<file path="config.mk">
export PLATFORM = ihp-sg13g2
export DESIGN_NAME = dp_op_scheduler_flat
export DESIGN_NICKNAME = d
export VERILOG_FILES = /design/src/rtl/dp_sched_pkg.sv /design/src/rtl/dp_op_scheduler_if.sv /design/src/rtl/rr_pick4.sv /design/src/rtl/dp_op_scheduler.sv /design/src/flat_wrapper.sv
export SDC_FILE = /design/constraint.sdc
export NUM_CORES = 1
export LEC_CHECK = 0
export ABC_AREA = 1
export BUFFER_PORTS_ARGS = -buffer_cell sg13g2_buf_4
export CAP_MARGIN = 20
export CORE_ASPECT_RATIO = 0.6
export CORE_MARGIN = 25
export CORE_UTILIZATION = 49
export CTS_CLUSTER_SIZE = 4
export DETAILED_ROUTE_END_ITERATION = 6
export PLACE_DENSITY = 0.74
export SLEW_MARGIN = 20
export SYNTH_ARGS = -nofsm -noshare
export SYNTH_HDL_FRONTEND = slang
export SYNTH_SLANG_ARGS = --single-unit
</file>
<file path="constraint.sdc">
create_clock -name clk -period 1.49 [get_ports clk]
set_clock_uncertainty 0.15 [all_clocks]
set_input_delay 0.149 -clock clk [delete_from_list [all_inputs] [get_ports clk]]
set_output_delay 0.149 -clock clk [all_outputs]
set_load 0.02 [all_outputs]
</file>
<file path="src/rtl/dp_sched_pkg.sv">
// Shared types and constants for the datapath operation scheduler.
package dp_sched_pkg;

  localparam int N_REQ = 4;

  // {ctrl1,ctrl2} driven while nobody is granted; selects increment mode.
  localparam logic [3:0] DEF_IDLE_CODE = 4'b1000;

  typedef enum logic [1:0] {
    IDLE = 2'd0,
    RUN  = 2'd1,
    DONE = 2'd2
  } sched_state_t;

  // One-hot vector for a 2-bit requester index.
  function automatic logic [3:0] onehot4(input logic [1:0] idx);
    return 4'b0001 << idx;
  endfunction

endpackage

</file>
<file path="src/rtl/dp_op_scheduler_if.sv">
// Requester-side bus of the scheduler: per-requester op/length posts in,
// grant/done and the datapath control selects out.
interface dp_op_scheduler_if #(
  parameter int LEN_W = 4
);
  logic [3:0]         req;
  logic [7:0]         req_ctrl1;
  logic [7:0]         req_ctrl2;
  logic [4*LEN_W-1:0] req_len;
  logic [3:0]         grant;
  logic [3:0]         done;
  logic [1:0]         ctrl1;
  logic [1:0]         ctrl2;
  logic               busy;

  // Requesting control logic side.
  modport master (
    output req, req_ctrl1, req_ctrl2, req_len,
    input  grant, done, ctrl1, ctrl2, busy
  );

  // Scheduler side.
  modport slave (
    input  req, req_ctrl1, req_ctrl2, req_len,
    output grant, done, ctrl1, ctrl2, busy
  );
endinterface

</file>
<file path="src/rtl/rr_pick4.sv">
// Round-robin picker: first set request bit searching upward from ptr+1,
// wrapping modulo 4. Purely combinational.
module rr_pick4 (
  input  logic [3:0] req,
  input  logic [1:0] ptr,
  output logic       found,
  output logic [1:0] idx
);

  // Walk the four candidates in priority order; the first hit wins.
  always_comb begin
    logic [1:0] w_cand;
    found  = 1'b0;
    idx    = 2'd0;
    w_cand = 2'd0;
    for (int k = 1; k <= 4; k++) begin
      w_cand = ptr + 2'(k);
      if (!found && req[w_cand]) begin
        found = 1'b1;
        idx   = w_cand;
      end
    end
  end

endmodule

</file>
<file path="src/rtl/dp_op_scheduler.sv">
// Round-robin scheduler sharing the 4-bit op datapath among four requesters.
// A granted requester owns ctrl1/ctrl2 for its run length, then gets a
// one-cycle done pulse. All outputs come straight from registers.
module dp_op_scheduler
  import dp_sched_pkg::*;
#(
  parameter int         LEN_W     = 4,
  parameter logic [3:0] IDLE_CODE = DEF_IDLE_CODE
) (
  input  logic               clk,
  input  logic               rst,
  dp_op_scheduler_if.slave   bus
);

  sched_state_t r_state, w_stateNext;
  logic [1:0]       r_ptr, w_ptrNext;
  logic [1:0]       r_idx, w_idxNext;
  logic [3:0]       r_code, w_codeNext;
  logic [LEN_W-1:0] r_cnt, w_cntNext;
  logic [3:0]       r_grant, w_grantNext;
  logic [3:0]       r_done, w_doneNext;
  logic [3:0]       r_ctrl, w_ctrlNext;
  logic             r_busy, w_busyNext;

  logic             w_found;
  logic [1:0]       w_pickIdx;
  logic [3:0]       w_pickCode;
  logic [LEN_W-1:0] w_pickLen;

  rr_pick4 u_pick (
    .req   (bus.req),
    .ptr   (r_ptr),
    .found (w_found),
    .idx   (w_pickIdx)
  );

  // Pull the picked requester's op codes and run length out of the packed buses.
  always_comb begin
    w_pickCode = '0;
    w_pickLen  = '0;
    for (int k = 0; k < N_REQ; k++) begin
      if (w_pickIdx == k[1:0]) begin
        w_pickCode = {bus.req_ctrl1[2*k +: 2], bus.req_ctrl2[2*k +: 2]};
        w_pickLen  = bus.req_len[LEN_W*k +: LEN_W];
      end
    end
  end

  // Next state plus next output values; outputs default to the idle pattern.
  always_comb begin
    w_stateNext = r_state;
    w_ptrNext   = r_ptr;
    w_idxNext   = r_idx;
    w_codeNext  = r_code;
    w_cntNext   = r_cnt;
    w_grantNext = 4'b0000;
    w_doneNext  = 4'b0000;
    w_ctrlNext  = IDLE_CODE;
    w_busyNext  = 1'b0;
    case (r_state)
      IDLE: begin
        if (w_found) begin
          w_stateNext = RUN;
          w_idxNext   = w_pickIdx;
          w_codeNext  = w_pickCode;
          w_cntNext   = (w_pickLen == '0) ? LEN_W'(1) : w_pickLen;
          w_grantNext = onehot4(w_pickIdx);
          w_ctrlNext  = w_pickCode;
          w_busyNext  = 1'b1;
        end
      end
      RUN: begin
        if (!bus.req[r_idx]) begin
          w_stateNext = IDLE;
          w_ptrNext   = r_idx;
        end else if (r_cnt == LEN_W'(1)) begin
          w_stateNext = DONE;
          w_cntNext   = r_cnt - LEN_W'(1);
          w_doneNext  = onehot4(r_idx);
          w_busyNext  = 1'b1;
        end else begin
          w_cntNext   = r_cnt - LEN_W'(1);
          w_grantNext = onehot4(r_idx);
          w_ctrlNext  = r_code;
          w_busyNext  = 1'b1;
        end
      end
      DONE: begin
        w_stateNext = IDLE;
        w_ptrNext   = r_idx;
      end
      default: begin
        w_stateNext = IDLE;
      end
    endcase
  end

  // State and output registers; reset forces idle with requester 0 first in line.
  always_ff @(posedge clk) begin
    if (rst) begin
      r_state <= IDLE;
      r_ptr   <= 2'd3;
      r_idx   <= 2'd0;
      r_code  <= IDLE_CODE;
      r_cnt   <= '0;
      r_grant <= 4'b0000;
      r_done  <= 4'b0000;
      r_ctrl  <= IDLE_CODE;
      r_busy  <= 1'b0;
    end else begin
      r_state <= w_stateNext;
      r_ptr   <= w_ptrNext;
      r_idx   <= w_idxNext;
      r_code  <= w_codeNext;
      r_cnt   <= w_cntNext;
      r_grant <= w_grantNext;
      r_done  <= w_doneNext;
      r_ctrl  <= w_ctrlNext;
      r_busy  <= w_busyNext;
    end
  end

  assign bus.grant = r_grant;
  assign bus.done  = r_done;
  assign bus.ctrl1 = r_ctrl[3:2];
  assign bus.ctrl2 = r_ctrl[1:0];
  assign bus.busy  = r_busy;

endmodule

</file>
<file path="src/flat_wrapper.sv">
// flat-port wrapper written by rule: the top's interface ports become plain ports
module dp_op_scheduler_flat import dp_sched_pkg::*;
#(
  parameter int         LEN_W     = 4,
  parameter logic [3:0] IDLE_CODE = DEF_IDLE_CODE
)
  (clk, rst, bus_req, bus_req_ctrl1, bus_req_ctrl2, bus_req_len, bus_grant, bus_done, bus_ctrl1, bus_ctrl2, bus_busy);
  dp_op_scheduler_if #(.LEN_W(LEN_W)) bus_i ();
  input  logic clk;
  input  logic rst;
  input wire logic [$bits(bus_i.req)-1:0] bus_req;
  input wire logic [$bits(bus_i.req_ctrl1)-1:0] bus_req_ctrl1;
  input wire logic [$bits(bus_i.req_ctrl2)-1:0] bus_req_ctrl2;
  input wire logic [$bits(bus_i.req_len)-1:0] bus_req_len;
  output wire logic [$bits(bus_i.grant)-1:0] bus_grant;
  output wire logic [$bits(bus_i.done)-1:0] bus_done;
  output wire logic [$bits(bus_i.ctrl1)-1:0] bus_ctrl1;
  output wire logic [$bits(bus_i.ctrl2)-1:0] bus_ctrl2;
  output wire logic [$bits(bus_i.busy)-1:0] bus_busy;
  assign bus_i.req = bus_req;
  assign bus_i.req_ctrl1 = bus_req_ctrl1;
  assign bus_i.req_ctrl2 = bus_req_ctrl2;
  assign bus_i.req_len = bus_req_len;
  assign bus_grant = bus_i.grant;
  assign bus_done = bus_i.done;
  assign bus_ctrl1 = bus_i.ctrl1;
  assign bus_ctrl2 = bus_i.ctrl2;
  assign bus_busy = bus_i.busy;
  dp_op_scheduler #(.LEN_W(LEN_W), .IDLE_CODE(IDLE_CODE)) u_core (.clk(clk), .rst(rst), .bus(bus_i));
endmodule
</file>
<file path="ihp-sg13g2_excerpts/config.mk">
# From ihp-sg13g2/config.mk (excerpt)
# A value set with ?= is a default, which the design's own settings replace.
export DONT_USE_CELLS += \
sg13g2_lgcp_1 \
sg13g2_sighold \
sg13g2_slgcp_1 \
sg13g2_dfrbp_2
export IO_PLACER_V ?= Metal2
export IO_PLACER_H ?= Metal3
export CORE_MARGIN ?= 17.5
export PLACE_DENSITY ?= 0.65
export MIN_ROUTING_LAYER    ?= Metal2
export MAX_ROUTING_LAYER    ?= Metal5
</file>
<file path="ihp-sg13g2_excerpts/tech.lef">
# From ihp-sg13g2/lef/sg13g2_tech.lef (excerpt)
LAYER Metal1
  TYPE ROUTING ;
  DIRECTION HORIZONTAL ;
  PITCH 0.42 ;
  WIDTH 0.16 ;
END Metal1
LAYER Metal2
  TYPE ROUTING ;
  DIRECTION VERTICAL ;
  PITCH 0.48 ;
  WIDTH 0.20 ;
END Metal2
LAYER Metal3
  TYPE ROUTING ;
  DIRECTION HORIZONTAL ;
  PITCH 0.42 ;
  WIDTH 0.20 ;
END Metal3
LAYER Metal4
  TYPE ROUTING ;
  DIRECTION VERTICAL ;
  PITCH 0.48 ;
  WIDTH 0.20 ;
END Metal4
LAYER Metal5
  TYPE ROUTING ;
  DIRECTION HORIZONTAL ;
  PITCH 0.42 ;
  WIDTH 0.20 ;
END Metal5
# From ihp-sg13g2/lef/sg13g2_stdcell.lef (excerpt)
SITE CoreSite
  CLASS CORE ;
  SIZE 0.48 BY 3.78 ;
END CoreSite
</file>
<file path="ihp-sg13g2_excerpts/setRC.tcl">
# From ihp-sg13g2/setRC.tcl (excerpt)
# kohm/um and pF/um, for estimates until the routed wires are extracted.
set_layer_rc -layer Metal2 -resistance 2.53519E-03 -capacitance 1.69121E-04
set_layer_rc -layer Metal3 -resistance 1.54329E-03 -capacitance 1.82832E-04
set_layer_rc -layer Metal4 -resistance 6.31424E-04 -capacitance 1.66454E-04
set_layer_rc -layer Metal5 -resistance 6.84051E-04 -capacitance 8.57431E-05
set_wire_rc -signal -resistance 2.07259E-03 -capacitance 1.73072E-04
set_wire_rc -clock -resistance 2.48603E-03 -capacitance 1.44812E-04
</file>
<file path="ihp-sg13g2_excerpts/cells.lib">
/* An excerpt, not the whole library; the values are those that the flow read. It holds, for a
   selection of cell families, the type with the most total area after synthesis of run 1. Some
   cells of the worst setup path after synthesis of run 1 are included. Delay tables are given for
   some arcs of that path. Further tables are examples, with their first few index points only.
   Everything else is left out. */
/* ihp-sg13g2/lib/sg13g2_stdcell_typ_1p20V_25C.lib */
library (sg13g2_stdcell_typ_1p20V_25C) {
  delay_model : table_lookup;
  capacitive_load_unit (1,pf);
  leakage_power_unit : "1pW";
  time_unit : "1ns";
  voltage_unit : "1V";
  nom_temperature : 25;
  nom_voltage : 1.2;
  operating_conditions (sg13g2_stdcell_typ_1p20V_25C) {
    process : 1;
    temperature : 25;
    voltage : 1.2;
  }
  lu_table_template (TIMING_DELAY_7x7ds1) {
    variable_1 : input_net_transition;
    variable_2 : total_output_net_capacitance;
  }
  power_lut_template (passive_POWER_7x1ds1) {
    variable_1 : input_transition_time;
  }
  cell (sg13g2_a21oi_1) {
    area : 9.072;
    cell_leakage_power : 114.477;
    pin (Y) {
      direction : "output";
      function : "!((A1*A2)+B1)";
    }
    pin (A1) {
      direction : "input";
      capacitance : 0.00301392;
    }
    pin (A2) {
      direction : "input";
      capacitance : 0.00304949;
    }
    pin (B1) {
      direction : "input";
      capacitance : 0.00287829;
    }
  }
  cell (sg13g2_dfrbpq_1) {
    area : 48.9888;
    cell_leakage_power : 510.516;
    pin (Q) {
      direction : "output";
      function : "IQ";
      timing () {
        related_pin : "CLK";
        timing_sense : non_unate;
        timing_type : rising_edge;
        cell_rise (TIMING_DELAY_7x7ds1) {
          index_1 ("0.0186, 0.0966, 0.174, 0.3294, 0.6408, 1.263, 2.5074");
          index_2 ("0.001, 0.0234, 0.039, 0.0648, 0.108, 0.18, 0.3");
          values ( \
            "0.156312, 0.221556, 0.264872, 0.336742, 0.456284, 0.655461, 0.98727", \
            "0.193883, 0.259702, 0.303134, 0.374646, 0.494267, 0.693571, 1.02603", \
            "0.219552, 0.28525, 0.328671, 0.400172, 0.519756, 0.718981, 1.05283", \
            "0.258003, 0.323679, 0.367198, 0.438686, 0.558207, 0.75734, 1.0894", \
            "0.313349, 0.378983, 0.422406, 0.494019, 0.613563, 0.812697, 1.14462", \
            "0.389671, 0.455303, 0.498808, 0.570266, 0.689911, 0.889149, 1.22102", \
            "0.492522, 0.55849, 0.601935, 0.673454, 0.793027, 0.992345, 1.32417" \
          );
        }
      }
    }
    pin (CLK) {
      direction : "input";
      capacitance : 0.00276968;
      internal_power () {
        rise_power (passive_POWER_7x1ds1) {
          index_1 ("0.0186, 0.0966");
          values ( \
            "0.0110468, 0.0106605" \
          );
        }
      }
    }
    pin (D) {
      direction : "input";
      capacitance : 0.00141962;
    }
    pin (RESET_B) {
      direction : "input";
      capacitance : 0.00508666;
    }
    ff (IQ,IQN) {
      clear : "RESET_B'";
      clocked_on : "CLK";
      next_state : "D";
    }
  }
  cell (sg13g2_inv_1) {
    area : 5.4432;
    cell_leakage_power : 63.0032;
    pin (Y) {
      direction : "output";
      function : "!(A)";
    }
    pin (A) {
      direction : "input";
      capacitance : 0.00286745;
    }
  }
  cell (sg13g2_nand2_1) {
    area : 7.2576;
    cell_leakage_power : 81.2456;
    pin (Y) {
      direction : "output";
      function : "!(A*B)";
      timing () {
        related_pin : "B";
        timing_sense : negative_unate;
        timing_type : combinational;
        cell_fall (TIMING_DELAY_7x7ds1) {
          index_1 ("0.0186, 0.0966, 0.174, 0.3294, 0.6408, 1.263, 2.5074");
          index_2 ("0.001, 0.0234, 0.039, 0.0648, 0.108, 0.18, 0.3");
          values ( \
            "0.0350609, 0.128175, 0.191859, 0.297118, 0.473446, 0.766725, 1.25585", \
            "0.0596944, 0.16506, 0.229528, 0.335047, 0.5114, 0.805367, 1.2942", \
            "0.0739712, 0.196359, 0.264002, 0.370969, 0.547623, 0.84148, 1.33094", \
            "0.0923331, 0.247586, 0.323694, 0.43819, 0.618674, 0.913244, 1.40263", \
            "0.116725, 0.327295, 0.421046, 0.55329, 0.750662, 1.05624, 1.54838", \
            "0.151386, 0.445147, 0.56843, 0.735453, 0.970356, 1.31214, 1.83084", \
            "0.202186, 0.606791, 0.781096, 1.00635, 1.30755, 1.72415, 2.31785" \
          );
        }
      }
    }
    pin (A) {
      direction : "input";
      capacitance : 0.00288593;
    }
    pin (B) {
      direction : "input";
      capacitance : 0.00297812;
    }
  }
  cell (sg13g2_nor2_2) {
    area : 10.8864;
    cell_leakage_power : 165.861;
    pin (Y) {
      direction : "output";
      function : "!(A+B)";
    }
    pin (A) {
      direction : "input";
      capacitance : 0.00580332;
    }
    pin (B) {
      direction : "input";
      capacitance : 0.00560432;
    }
  }
}
</file>
; Cells and area after synthesis of run 1, for the excerpt's cell types
[synth_cells_by_type]
columns = cell_type, n, area_um2
row1 = dfrbpq_1, 27, 1322.7
row2 = nand2_1, 52, 377.4
row3 = a21oi_1, 22, 199.6
row4 = nor2_2, 13, 141.5
row5 = inv_1, 22, 119.8
row6 = types not in the excerpt (24), 99, 1001.4
row7 = total, 235, 3162.4

; Cell delays on the worst setup path before layout of run 1
; OpenSTA, ideal clock, no wires.
[synth_path_start]
kind = flip-flop to flip-flop
launch_clock_arrival_ns = 0.0000
[synth_path_arcs]
columns = cell_type, pins, edge_in_out, input_slew_ns, fanout, load_pF, arc_delay_ns
row1 = dfrbpq_1, CLK to Q, rise to rise, 0.0000, 1, 0.0173, 0.1948
row2 = buf_16, A to X, rise to rise, 0.0798, 10, 0.0642, 0.0982
row3 = inv_8, A to Y, rise to fall, 0.0324, 6, 0.0254, 0.0267
row4 = nand2_2, A to Y, fall to rise, 0.0184, 1, 0.0057, 0.0272
row5 = nand2_2, A to Y, rise to fall, 0.0214, 3, 0.0118, 0.0524
row6 = nor2_2, A to Y, fall to rise, 0.0479, 4, 0.0140, 0.0887
row7 = nand2_1, B to Y, rise to fall, 0.0789, 1, 0.0028, 0.0626
row8 = nand2_1, A to Y, fall to rise, 0.0355, 1, 0.0057, 0.0416
row9 = nand2_2, A to Y, rise to fall, 0.0388, 2, 0.0114, 0.0572
row10 = nand2_2, A to Y, fall to rise, 0.0490, 1, 0.0057, 0.0354
row11 = nand2_2, A to Y, rise to fall, 0.0276, 8, 0.0282, 0.0914
row12 = nor2_2, B to Y, fall to rise, 0.0942, 9, 0.0266, 0.1419
row13 = nand2_1, A to Y, rise to fall, 0.1323, 1, 0.0028, 0.0690
row14 = nand2_1, A to Y, fall to rise, 0.0494, 1, 0.0058, 0.0464
row15 = nor2_2, B to Y, rise to fall, 0.0441, 2, 0.0056, 0.0330
row16 = nand3_1, C to Y, fall to rise, 0.0248, 1, 0.0029, 0.0394
row17 = nand2_1, A to Y, rise to fall, 0.0328, 1, 0.0028, 0.0423
row18 = nand2_1, A to Y, fall to rise, 0.0360, 1, 0.0058, 0.0420
row19 = a21oi_2, A1 to Y, rise to fall, 0.0429, 1, 0.0014, 0.0457
[synth_capture]
t_arrival_ns = 1.2360
required_time_ns = 1.2139
path_slack_ns = -0.0221

==> flow_summary.rst, run 1 <==
.. list-table::
   :header-rows: 1

   * - Metric
     - Value
   * - Run status
     - finished with violations
   * - Violations in the final reports
     - setup timing
   * - Vias in the first global route
     - around 2000
   * - Most frequent cells after synthesis
     - sg13g2_nand2_1 (52), sg13g2_dfrbpq_1 (27), sg13g2_a21oi_1 (22), sg13g2_inv_1 (22), sg13g2_nand3_1 (18)
   * - Min setup slack post-route
     - -221 ps
   * - Kind of end point of the critical path
     - register
   * - Switching part of the total power
     - 0.363
   * - Fraction of power consumed by sequential logic
     - 0.381
   * - Horiz. Die Dim
     - 154 microns
   * - Starting density of the core
     - 0.507
   * - Share of the synthesized area in compound gates (AO/OA/AOI/OAI)
     - 0.138
   * - Max Fanout on Critical Path
     - 8
   * - Clock-pin slew on the worst setup and hold paths
     - around 50 ps
   * - Initial antenna violation count
     - 0
   * - Global-route wire length before repair
     - 12.2 mm
   * - # diodes
     - 0
   * - Critical Path Max Stage Delay
     - roughly 200 ps
   * - Class of the worst hold path
     - in -> reg
   * - Share of cell area taken by muxes after synthesis
     - 0
   * - Total core area
     - roughly 6200 sq um
   * - Clock net sink count
     - 27
   * - Worst max-slew margin expressed relative to the limit
     - 0.889
   * - Required arrival time at the worst endpoint
     - around 1400 ps
   * - Synth area leader
     - sg13g2_dfrbpq_1
   * - Metal3 Wirelength
     - between 3 and 4 mm
   * - Top flip-flop cell by instance count after synthesis
     - sg13g2_dfrbpq_1
   * - Total instance count after detailed placement
     - 345
   * - Insertion delay to the later sink of the worst-skew pair
     - about 200 ps
   * - Tap cell count
     - 0
   * - Actual slew at the worst max-slew pin
     - around 280 ps
   * - Metal4 routed wirelength
     - 186 microns
   * - Top-area cell type share of the netlist area
     - 0.418
   * - Total power density per cell area
     - 787 nW/um^2
   * - Number of standard cells in the final layout excluding fillers
     - around 370
   * - Fraction of the yosys area taken by sequential cells
     - 0.418
   * - Arr. time, crit path
     - approximately 1700 ps
   * - Unrepaired setup endpoints after global routing
     - yes
   * - Combinational family with the most area after synthesis
     - simple AND/OR/NAND/NOR gates
   * - Top layer reached by signal wires
     - Metal4
   * - Mean post-synth cell area
     - 13.5 sq um
   * - Power Internal
     - about 0.0023 W
   * - Total number of nets in the final design
     - approximately 400
   * - Post-route ant nets
     - 0
   * - Root Driver
     - sg13g2_buf_4
   * - Total Die Area
     - between 15000 and 20000 sq um
   * - Routed len/inst
     - 20.7 microns
   * - Summed negative setup slack over all endpoints
     - -2510 ps
   * - Total half-perimeter wirelength after legalization and detailed placement
     - between 6 and 7 mm
   * - Die height
     - between 100 and 150 microns
   * - Number of standard cells after synthesis
     - 235
   * - Final clock period utilization by the worst path
     - 1.15
   * - Row cnt
     - 16
   * - CTS Buffer Depth
     - 2
   * - Highest Clock Rate
     - approximately 600 MHz
   * - Cell with the largest stage delay on the worst path
     - sg13g2_dfrbpq_2
   * - Classification of the worst setup path
     - reg -> reg
   * - Post-synthesis cell area
     - 3160 sq um
   * - Wl on Metal2
     - roughly 3.5 mm
   * - Clock power share
     - 0.081
   * - Worst-path cell chain
     - buf_8 -> inv_8 -> nand2_2 -> nand2_2 -> buf_1 -> nand2_2 -> nand2_1 -> nand2_2 -> nand2_1 -> nor2b_2 -> nor2_2 -> buf_2 -> a22oi_1 -> nand3_1 -> buf_1 -> nand2_1 -> nand2_1
   * - Number of buffers added by the clock tree synthesis step
     - 5
   * - GRT Util Overall
     - 0.0614
   * - Count of distinct cell types in the synthesized netlist
     - 29
   * - Share of post-route cells with drive strength above 1
     - 0.319
   * - # port buffers
     - 50
   * - Number of max-fanout violations in the final report
     - 0
   * - # setup viols final
     - 14
   * - Top cells by area in the synthesized netlist
     - sg13g2_dfrbpq_1 (42%), sg13g2_nand2_1 (12%), sg13g2_a21oi_1 (6.3%)
   * - Total net switching power
     - 0.00134 W
   * - Leftover overflow at the end of global routing
     - 0
   * - Largest voltage drop on the vdd net
     - 9.94 mV
   * - Largest net degree at the start of global routing
     - 9
   * - Xor-xnor portion of the synthesized cell area
     - 0.0138
   * - Synth-to-Final Area Change
     - 47.9%
   * - Post-layout minimum cycle time
     - 1710 ps
   * - Overall power of the completed layout
     - about 0.0037 W
   * - CP Launch Type
     - register
   * - Final worst hold slack
     - 59.6 ps
   * - Final estimated routing congestion in global placement
     - just under 0.6
   * - Fin. Hold Viols
     - 0
   * - Boundary Pins
     - between 50 and 60
   * - Synth Register Bits
     - 27
   * - Max capacitance violation total
     - 0
   * - Final Max Slew Viols
     - 0
   * - Leakage dissipation
     - approximately 130 nW
   * - DRT Wirelength
     - 7.59 mm
   * - DR DRC count
     - 0
   * - Via/cell ratio
     - between 5 and 6
   * - Count of routing violations after the opening detailed-route iteration
     - roughly 120
   * - Most frequent cell after synthesis
     - sg13g2_nand2_1
   * - Logic pwr share
     - 0.537
   * - Fillers
     - around 300
   * - Number of vias in the routed layout
     - 1892
   * - CTS tree
     - built
   * - Deepest level of the CTS H-tree
     - 2
   * - Yosys warns
     - 1
   * - First drt pass iteration count
     - 4
   * - Simple-Gate Fraction of Synth Area
     - 0.361
-- flip-flops by register name (all words and copies together) (netlist names) --
register,count
u_core.r_ptr,2
u_core.r_state,2
u_core.r_cnt,4
u_core.bus.busy,1
u_core.bus.grant,4
u_core.r_code,4
u_core.r_ctrl,4
u_core.r_idx,2
u_core.bus.done,4
-- power by group through the flow --
| stage | logic [W] | registers, W | clock network [W] |
|---|---|---|---|
| 5_1_grt | 0.00220 | 0.00142 | 0.000340 |
| 3_3_place_gp | 0.00178 | 0.00141 | 0 |
| 3_5_place_dp | 0.00179 | 0.00142 | 0 |
| 4_1_cts | 0.00187 | 0.00140 | 0.000307 |
| 6_report | 0.00198 | 0.00140 | 0.000300 |
| 2_1_floorplan | 0.00104 | 0.00144 | 0 |
-- final cells by class --
type	instances	area, sq um	share of cell area
multi-input combinational	179	1700	0.364
clock buffer	7	87.1	0.0186
inverter	24	145	0.0310
clock inverter	1	5.44	0.00116
tie	27	196	0.0419
timing repair buffer	102	1220	0.260
sequential	27	1320	0.283
-- stage by stage --
| step | cell area [sq um] | utilization | setup WS [ps] |
|---|---|---|---|
| floorplan | 3350 | - | 0.801 |
| finish | 4680 | 0.749 | -221 |
| detailed placement | 4360 | 0.699 | -149 |
| global placement | 4360 | 0.699 | -146 |
| global route | 4680 | 0.749 | -353 |
| CTS | 4570 | 0.733 | -143 |
-- placed cells by master (no fill, tap or decap), drive strengths merged, types with 3 or more instances in the layout --
master and instances:
inv 25, nor2b 4, tiehi 27, nand3 18, a22oi 3, nor2 30, a21oi 26, buf 107
o21ai 10, nand2 63, nor3 11, dfrbpq 27
-- critical path, delay by kind of cell, from the launching register on --
kind / cells / cell delay, ps
AND/OR/NAND/NOR: 11 / 760
buffers and inverters: 5 / 400
AO/OA/AOI/OAI: 1 / 70
flip-flops: 1 / 200
-- logic make-up (layout without fill, tap and decap cells) --
logic type | count (synthesis) | count (layout)
DFF | 27 | 27
xor gates and xnor gates | 3 | 3
other | 1 | 27
and+or+nand+nor | 133 | 133
buffers and inverters | 28 | 134
AOI/OAI and AO/OA | 43 | 43
-- routing by layer --
layer	global-route usage	vias to the layer above
Metal1	-	1029
Metal2	0.133	816
Metal3	0.114	47
Metal4	0	0
Metal5	0	-
-- path summary, 6_finish.rpt --
kind | start | to | slack, ps | depth (start not counted)
worst max-delay path | u_core.r_ptr[0] | u_core.r_code[3] | -220 | 17
worst min-delay path | rst | u_core.r_ptr[0] | 60 | 3
worst max register to register | u_core.r_ptr[0] | u_core.r_code[3] | -220 | 17
worst min register to register | u_core.r_code[0] | u_core.r_code[0] | 160 | 2
-- timing repair --
action                                 CTS  global route
gates cloned                             0             0
setup buffers                            7             8
resized for setup                        9            14
setup endpoints to repair               12            25
endpoints found under the hold margin    3             0
hold buffers                             2             0
pin swaps                               12            11
Power figures use the tool's default switching activity.
==> run 2: changes to the inputs <==
--- a/config.mk
+++ b/config.mk
@@ -5,12 +5,11 @@
 export SDC_FILE = /design/constraint.sdc
 export NUM_CORES = 1
 export LEC_CHECK = 0
-export ABC_AREA = 1
+export ABC_AREA = 0
 export BUFFER_PORTS_ARGS = -buffer_cell sg13g2_buf_4
 export CAP_MARGIN = 20
-export CORE_ASPECT_RATIO = 0.6
 export CORE_MARGIN = 25
-export CORE_UTILIZATION = 49
+export CORE_UTILIZATION = 48
 export CTS_CLUSTER_SIZE = 4
 export DETAILED_ROUTE_END_ITERATION = 6
 export PLACE_DENSITY = 0.74
==> constraint.sdc (replaced) <==
create_clock -name clk -period 1.49 [get_ports clk]
set_clock_uncertainty 0.15 [all_clocks]
set_input_delay 0.2235 -clock clk [delete_from_list [all_inputs] [get_ports clk]]
set_output_delay 0.2235 -clock clk [all_outputs]
set_load 0.02 [all_outputs]
==> flow_summary.rst, run 2 <==
.. list-table::
   :header-rows: 1

   * - Metric
     - Value
   * - Run status
     - finished with violations
   * - Violations in the final reports
     - setup timing
   * - Post-place instance area
     - about 3900 sq um
   * - Routed len/inst
     - approximately 24 microns
   * - Synth-to-Final Area Change
     - 41.2%
   * - # diodes
     - 0
   * - Post-layout minimum cycle time
     - around 1500 ps
   * - Unrepaired setup endpoints after global routing
     - yes
   * - End of the worst register-to-register path
     - u_core.r_ctrl[3]
   * - Arr. time, crit path
     - between 1000 and 1500 ps
   * - Clock net sink count
     - 27
   * - Share of post-route cells with drive strength above 1
     - 0.280
   * - Metal4 routed wirelength
     - about 130 microns
   * - Kind of end point of the critical path
     - register
   * - CTS tree
     - built
   * - Reg-to-reg startpoint
     - u_core.r_ptr[1]
   * - Most frequent cell after synthesis
     - sg13g2_dfrbpq_1
   * - Total Die Area
     - around 16000 sq um
   * - Top flip-flop cell by instance count after synthesis
     - sg13g2_dfrbpq_1
   * - CP Launch Type
     - register
   * - Deepest level of the CTS H-tree
     - 2
   * - Starting density of the core
     - 0.495
   * - Worst max-slew margin expressed relative to the limit
     - 0.848
   * - Leftover overflow at the end of global routing
     - 0
   * - Class of the worst hold path
     - in -> reg
   * - Capturing instance or port of the critical path
     - u_core.r_ctrl[3]
   * - Critical path launch point
     - u_core.r_ptr[1]
   * - Number of vias in the routed layout
     - roughly 1500
   * - Actual slew at the worst max-slew pin
     - ~380 ps
   * - Root Driver
     - sg13g2_buf_4
   * - Yosys warns
     - 1
   * - Min setup slack post-route
     - -5.48 ps
   * - Fin. Hold Viols
     - 0
   * - Post-synthesis cell area
     - 2870 sq um
   * - Post-route ant nets
     - 0
   * - Total number of nets in the final design
     - 307
   * - Largest voltage drop on the vdd net
     - approximately 2.6 mV
   * - # setup viols final
     - 1
   * - Pre-CTS setup slack
     - -105 ps
   * - Synth area leader
     - sg13g2_dfrbpq_1
   * - Number of max-fanout violations in the final report
     - 0
   * - Final estimated routing congestion in global placement
     - 0.523
   * - Top cells by area in the synthesized netlist
     - sg13g2_dfrbpq_1 (46%), sg13g2_mux4_1 (11%), sg13g2_a21oi_1 (5.7%)
   * - GRT Util Overall
     - 0.0552
   * - Max capacitance violation total
     - 0
   * - Synth Register Bits
     - 27
   * - Horiz. Die Dim
     - around 130 microns
   * - Metal3 Wirelength
     - between 2 and 3 mm
   * - Required arrival time at the worst endpoint
     - ~1400 ps
   * - Number of buffers added by the clock tree synthesis step
     - 5
   * - Mean post-synth cell area
     - between 15 and 20 sq um
   * - DRT Wirelength
     - between 6 and 7 mm
   * - Finished layout cell area
     - about 4100 sq um
   * - Leakage dissipation
     - 135 nW
   * - Final clock period utilization by the worst path
     - 1.00
   * - Tap cell count
     - 0
   * - Fraction of the yosys area taken by sequential cells
     - 0.460
   * - Row cnt
     - 20
   * - Flop2flop setup slack
     - -5 ps
   * - Initial antenna violation count
     - 0
   * - Insertion delay to the later sink of the worst-skew pair
     - 190 ps
   * - DR DRC count
     - 0
   * - Clock-pin slew on the worst setup and hold paths
     - 50 ps
   * - Total power density per cell area
     - between 400 and 500 nW/um^2
   * - Die height
     - 127 microns
   * - Most frequent cells after synthesis
     - sg13g2_dfrbpq_1 (27), sg13g2_nand2_1 (21), sg13g2_a21oi_1 (18)
   * - Boundary Pins
     - 51
   * - CTS Buffer Depth
     - 2
   * - Wl on Metal2
     - 3.64 mm
   * - Startpoint of the most critical hold path
     - rst
   * - Top-area cell type share of the netlist area
     - 0.460
   * - Hold Buf Count CTS
     - 0
   * - Fillers
     - ~290
   * - Total half-perimeter wirelength after legalization and detailed placement
     - 5.40 mm
   * - Max Fanout on Critical Path
     - 5
   * - Number of standard cells after synthesis
     - ~170
   * - Count of distinct cell types in the synthesized netlist
     - 28
   * - Highest Clock Rate
     - roughly 670 MHz
   * - Cell depth of the worst flop-to-flop path
     - 7
   * - Final Max Slew Viols
     - 0
   * - First drt pass iteration count
     - 4
   * - Total core area
     - 5810 sq um
   * - Largest net degree at the start of global routing
     - 9
   * - Global-route wire length before repair
     - approximately 9.9 mm
   * - Top library cells by usage in the layout, fill and taps aside
     - sg13g2_buf_4 (56), sg13g2_tiehi (27), sg13g2_dfrbpq_1 (26), sg13g2_nand2_1 (19), sg13g2_a21oi_1 (17)
   * - Most common cell after layout, fill and taps aside
     - sg13g2_buf_4
   * - Via/cell ratio
     - approximately 5.7
   * - Classification of the worst setup path
     - reg -> reg
   * - Count of routing violations after the opening detailed-route iteration
     - around 120
   * - Final worst hold slack
     - 30.8 ps
   * - Vias in the first global route
     - approximately 1500
   * - Overall power of the completed layout
     - approximately 0.0019 W
   * - # port buffers
     - 50
run 2: cell types whose count changed in the layout (fill, tap and decap cells not counted), moves of 4 or more:
| cell | previous run | this run |
|---|---|---|
| sg13g2_nand2b_1 | 1 | 7 |
| sg13g2_inv_1 | 23 | 13 |
| sg13g2_mux4_1 | 0 | 8 |
| sg13g2_buf_1 | 42 | 15 |
| sg13g2_a221oi_1 | 2 | 6 |
| sg13g2_nand3_1 | 18 | 9 |
| sg13g2_a21oi_2 | 7 | 1 |
| sg13g2_nand2_1 | 42 | 19 |
| sg13g2_nor3_1 | 11 | 5 |
| sg13g2_nor2_2 | 16 | 1 |
| sg13g2_nand2_2 | 21 | 2 |
run 2: power by group:
group | switching (W) | internal, W
logic | 0.000234 | 0.000279
clock network | 0.000148 | 0.000126
registers | 0.0000394 | 0.00107
run 2: cells by family after synthesis:
family	Yosys count	share of synthesized area
other	1	0.00253
AND/OR/NAND/NOR	73	0.219
flip-flops	27	0.460
AO/OA/AOI/OAI	36	0.130
buffers and inverters	18	0.0486
multiplexers	13	0.140
run 2: cell type report:
class,count,area [sq um],share of cell area
clock inverter,1,5.44,0.00134
inverter,12,65.3,0.0161
multi-input combinational,122,1430,0.352
sequential,27,1320,0.326
tie,27,196,0.0483
clock buffer,5,72.6,0.0179
timing repair buffer,74,965,0.238
run 2: critical path: stages (launching register included):
cell,delay (ps)
sg13g2_dfrbpq_2,220
sg13g2_mux2_1,180
sg13g2_and2_1,80
sg13g2_a221oi_1,100
sg13g2_buf_4,170
sg13g2_mux4_1,240
sg13g2_o21ai_1,130
sg13g2_nand2b_1,80
run 2: metal layers:
layer   GRT usage  vias up  part of all wire
Metal1          -      802                 -
Metal2      0.145      679              0.56
Metal3     0.0829       37              0.42
Metal4          0        0             0.020
Metal5          0        -                 0
run 2: repair_timing:
| action | 4_1_cts | 5_1_grt |
|---|---|---|
| cloned | 0 | 0 |
| gates resized for setup | 6 | 6 |
| hold endpoints to repair | 0 | 0 |
| pin swaps | 2 | 4 |
| setup buffers | 1 | 0 |
| endpoints found under the setup margin | 9 | 12 |
run 2: worst min path at each step:
stage                             endpoint  slack (ps)  cells after the start
after floorplan           u_core.r_ctrl[0]         130                      2
after global placement    u_core.r_code[1]         130                      2
after detailed placement  u_core.r_code[1]         140                      2
after CTS                  u_core.r_idx[0]          30                      2
after global routing      u_core.r_code[1]          20                      2
final                      u_core.r_idx[0]          30                      2
run 2: per-stage QoR:
step | std cells | setup TNS (ps) | util
6_report | 268 | -5.48 | 0.699
5_1_grt | 268 | -488 | 0.699
4_1_cts | 268 | 0 | 0.692
3_5_place_dp | 261 | -610 | 0.673
3_3_place_gp | 261 | -94.0 | 0.673
2_1_floorplan | 194 | 0 | -
==> run 3: changes to the inputs <==
--- a/config.mk
+++ b/config.mk
@@ -9,10 +9,10 @@
 export BUFFER_PORTS_ARGS = -buffer_cell sg13g2_buf_4
 export CAP_MARGIN = 20
 export CORE_MARGIN = 25
-export CORE_UTILIZATION = 48
+export CORE_UTILIZATION = 53
 export CTS_CLUSTER_SIZE = 4
 export DETAILED_ROUTE_END_ITERATION = 6
-export PLACE_DENSITY = 0.74
+export PLACE_DENSITY = 0.78
 export SLEW_MARGIN = 20
 export SYNTH_ARGS = -nofsm -noshare
 export SYNTH_HDL_FRONTEND = slang
==> constraint.sdc (replaced) <==
create_clock -name clk -period 1.7 [get_ports clk]
set_clock_uncertainty 0.15 [all_clocks]
set_input_delay 0.255 -clock clk [delete_from_list [all_inputs] [get_ports clk]]
set_output_delay 0.255 -clock clk [all_outputs]
set_load 0.02 [all_outputs]
==> flow_summary.rst, run 3 (same netlist as run 2, synthesis figures left out) <==
.. list-table::
   :header-rows: 1

   * - Metric
     - Value
   * - Run status
     - complete, no violations
   * - Post-place instance area
     - between 3000 and 4000 sq um
   * - Insertion delay to the later sink of the worst-skew pair
     - ~200 ps
   * - Leakage dissipation
     - approximately 110 nW
   * - Kind of end point of the critical path
     - register
   * - Final clock period utilization by the worst path
     - 0.898
   * - Most common cell after layout, fill and taps aside
     - sg13g2_buf_4
   * - Postcts setup bufs
     - 0
   * - Routed len/inst
     - ~24 microns
   * - Largest voltage drop on the vdd net
     - 10.9 mV
   * - CTS Buffer Depth
     - 2
   * - Unrepaired setup endpoints after global routing
     - no
   * - Final Max Slew Viols
     - 0
   * - CP Launch Type
     - register
   * - Global-route wire length before repair
     - around 9.7 mm
   * - Arr. time, crit path
     - 1460 ps
   * - # port buffers
     - 50
   * - DR DRC count
     - 0
   * - Summed negative setup slack over all endpoints
     - 0 ps
   * - Overall power of the completed layout
     - 0.00162 W
   * - Finished layout cell area
     - just under 4000 sq um
   * - Switching part of the total power
     - 0.219
   * - Total net switching power
     - 0.000356 W
   * - Synth-to-Final Area Change
     - 35.2%
   * - # setup viols final
     - 0
   * - Share of post-route cells with drive strength above 1
     - 0.255
   * - Boundary Pins
     - 51
   * - Fin. Hold Viols
     - 0
   * - Horiz. Die Dim
     - 124 microns
   * - Final worst hold slack
     - roughly 150 ps
   * - Class of the worst hold path
     - reg -> reg
   * - Total half-perimeter wirelength after legalization and detailed placement
     - around 5.3 mm
   * - GRT Util Overall
     - 0.0562
   * - Actual slew at the worst max-slew pin
     - 340 ps
   * - Classification of the worst setup path
     - reg -> reg
   * - Reg-to-reg startpoint
     - u_core.r_ptr[1]
   * - Row cnt
     - 19
   * - # diodes
     - 0
   * - Total Die Area
     - approximately 15000 sq um
   * - Total power density per cell area
     - 418 nW/um^2
   * - First drt pass iteration count
     - 4
   * - Initial antenna violation count
     - 0
   * - Deepest level of the CTS H-tree
     - 2
   * - Worst max-slew margin expressed relative to the limit
     - 0.864
   * - Number of max-fanout violations in the final report
     - 0
   * - Logic pwr share
     - 0.249
   * - Post-route ant nets
     - 0
   * - Leftover overflow at the end of global routing
     - 0
   * - Count of routing violations after the opening detailed-route iteration
     - 107
   * - DRT Wirelength
     - approximately 6.2 mm
   * - Vias in the first global route
     - ~1500
   * - Critical path launch point
     - u_core.r_ptr[1]
   * - CTS tree
     - built
   * - Required arrival time at the worst endpoint
     - around 1600 ps
   * - Clock power share
     - 0.148
   * - Max Fanout on Critical Path
     - 8
   * - Tap cell count
     - 0
   * - Starting density of the core
     - 0.548
   * - Die height
     - about 120 microns
   * - Post-layout minimum cycle time
     - 1530 ps
   * - Highest Clock Rate
     - approximately 660 MHz
   * - Max capacitance violation total
     - 0
   * - Total core area
     - 5240 sq um
   * - Number of vias in the routed layout
     - roughly 1400
   * - Via/cell ratio
     - 5.60
   * - Clock net sink count
     - 27
   * - Flop2flop setup slack
     - between 150 and 200 ps
   * - Final estimated routing congestion in global placement
     - approximately 0.55
   * - Root Driver
     - sg13g2_buf_4
   * - Number of buffers added by the clock tree synthesis step
     - 5
   * - Startpoint of the most critical hold path
     - u_core.r_code[1]
   * - Clock-pin slew on the worst setup and hold paths
     - ~50 ps
   * - Largest net degree at the start of global routing
     - 9
   * - Power Internal
     - about 0.0013 W
   * - Total number of nets in the final design
     - 294
   * - Top library cells by usage in the layout, fill and taps aside
     - sg13g2_buf_4 (56), sg13g2_tiehi (27), sg13g2_dfrbpq_1 (26), sg13g2_nand2_1 (21), sg13g2_a21oi_1 (18)
   * - Fraction of power consumed by sequential logic
     - 0.603
-- run 3: what timing repair did --
item	CTS	global route
setup endpoints to repair	0	5
endpoints found under the hold margin	0	0
hold buffers	0	0
gates resized for setup	0	2
-- run 3: worst max-delay path: stages, from the launching register on --
cell and delay (ps):
sg13g2_dfrbpq_2 240, sg13g2_mux2_1 190, sg13g2_and2_1 80, sg13g2_a221oi_1 90, sg13g2_buf_4 160, sg13g2_mux4_1 240, sg13g2_nor4_1 160, sg13g2_a21o_1 100
-- run 3: per-layer routing --
| layer | track usage | routed length, microns |
|---|---|---|
| Metal2 | 0.140 | 3190 |
| Metal3 | 0.0908 | 2850 |
| Metal4 | 0 | 179 |
| Metal5 | 0 | 0 |
-- run 3: final timing paths --
check / endpoint / cells after the start
worst max-delay path: u_core.r_cnt[0] / 7
worst max register to register: u_core.r_cnt[0] / 7
worst min-delay path: u_core.r_ctrl[1] / 2
worst min register to register: u_core.r_ctrl[1] / 2
-- run 3: layout make-up --
cell class	count	area, sq um
Clock buffer	5	72.6
Inverter	12	65.3
Fill cell	240	1360
Tie cell	27	196
Sequential cell	27	1320
Timing Repair Buffer	61	816
Multi-Input combinational cell	122	1400
Clock inverter	1	5.44
-- run 3: power groups by stage --
stage / combinational [W] / sequential, W / clock [W]
2_1_floorplan: 0.000259 / 0.000992 / 0
3_3_place_gp: 0.000393 / 0.000986 / 0
3_5_place_dp: 0.000401 / 0.000989 / 0
4_1_cts: 0.000403 / 0.000978 / 0.000246
5_1_grt: 0.000443 / 0.000985 / 0.000270
6_report: 0.000405 / 0.000980 / 0.000240
-- run 3: stage by stage --
| stage | std cells | util | worst slack (ps) |
|---|---|---|---|
| after CTS | 255 | 0.740 | 115 |
| after floorplan | 194 | - | 228 |
| after global placement | 249 | 0.725 | 113 |
| after detailed placement | 249 | 0.725 | 84.0 |
| after global routing | 255 | 0.741 | 101 |
| final | 255 | 0.741 | 174 |
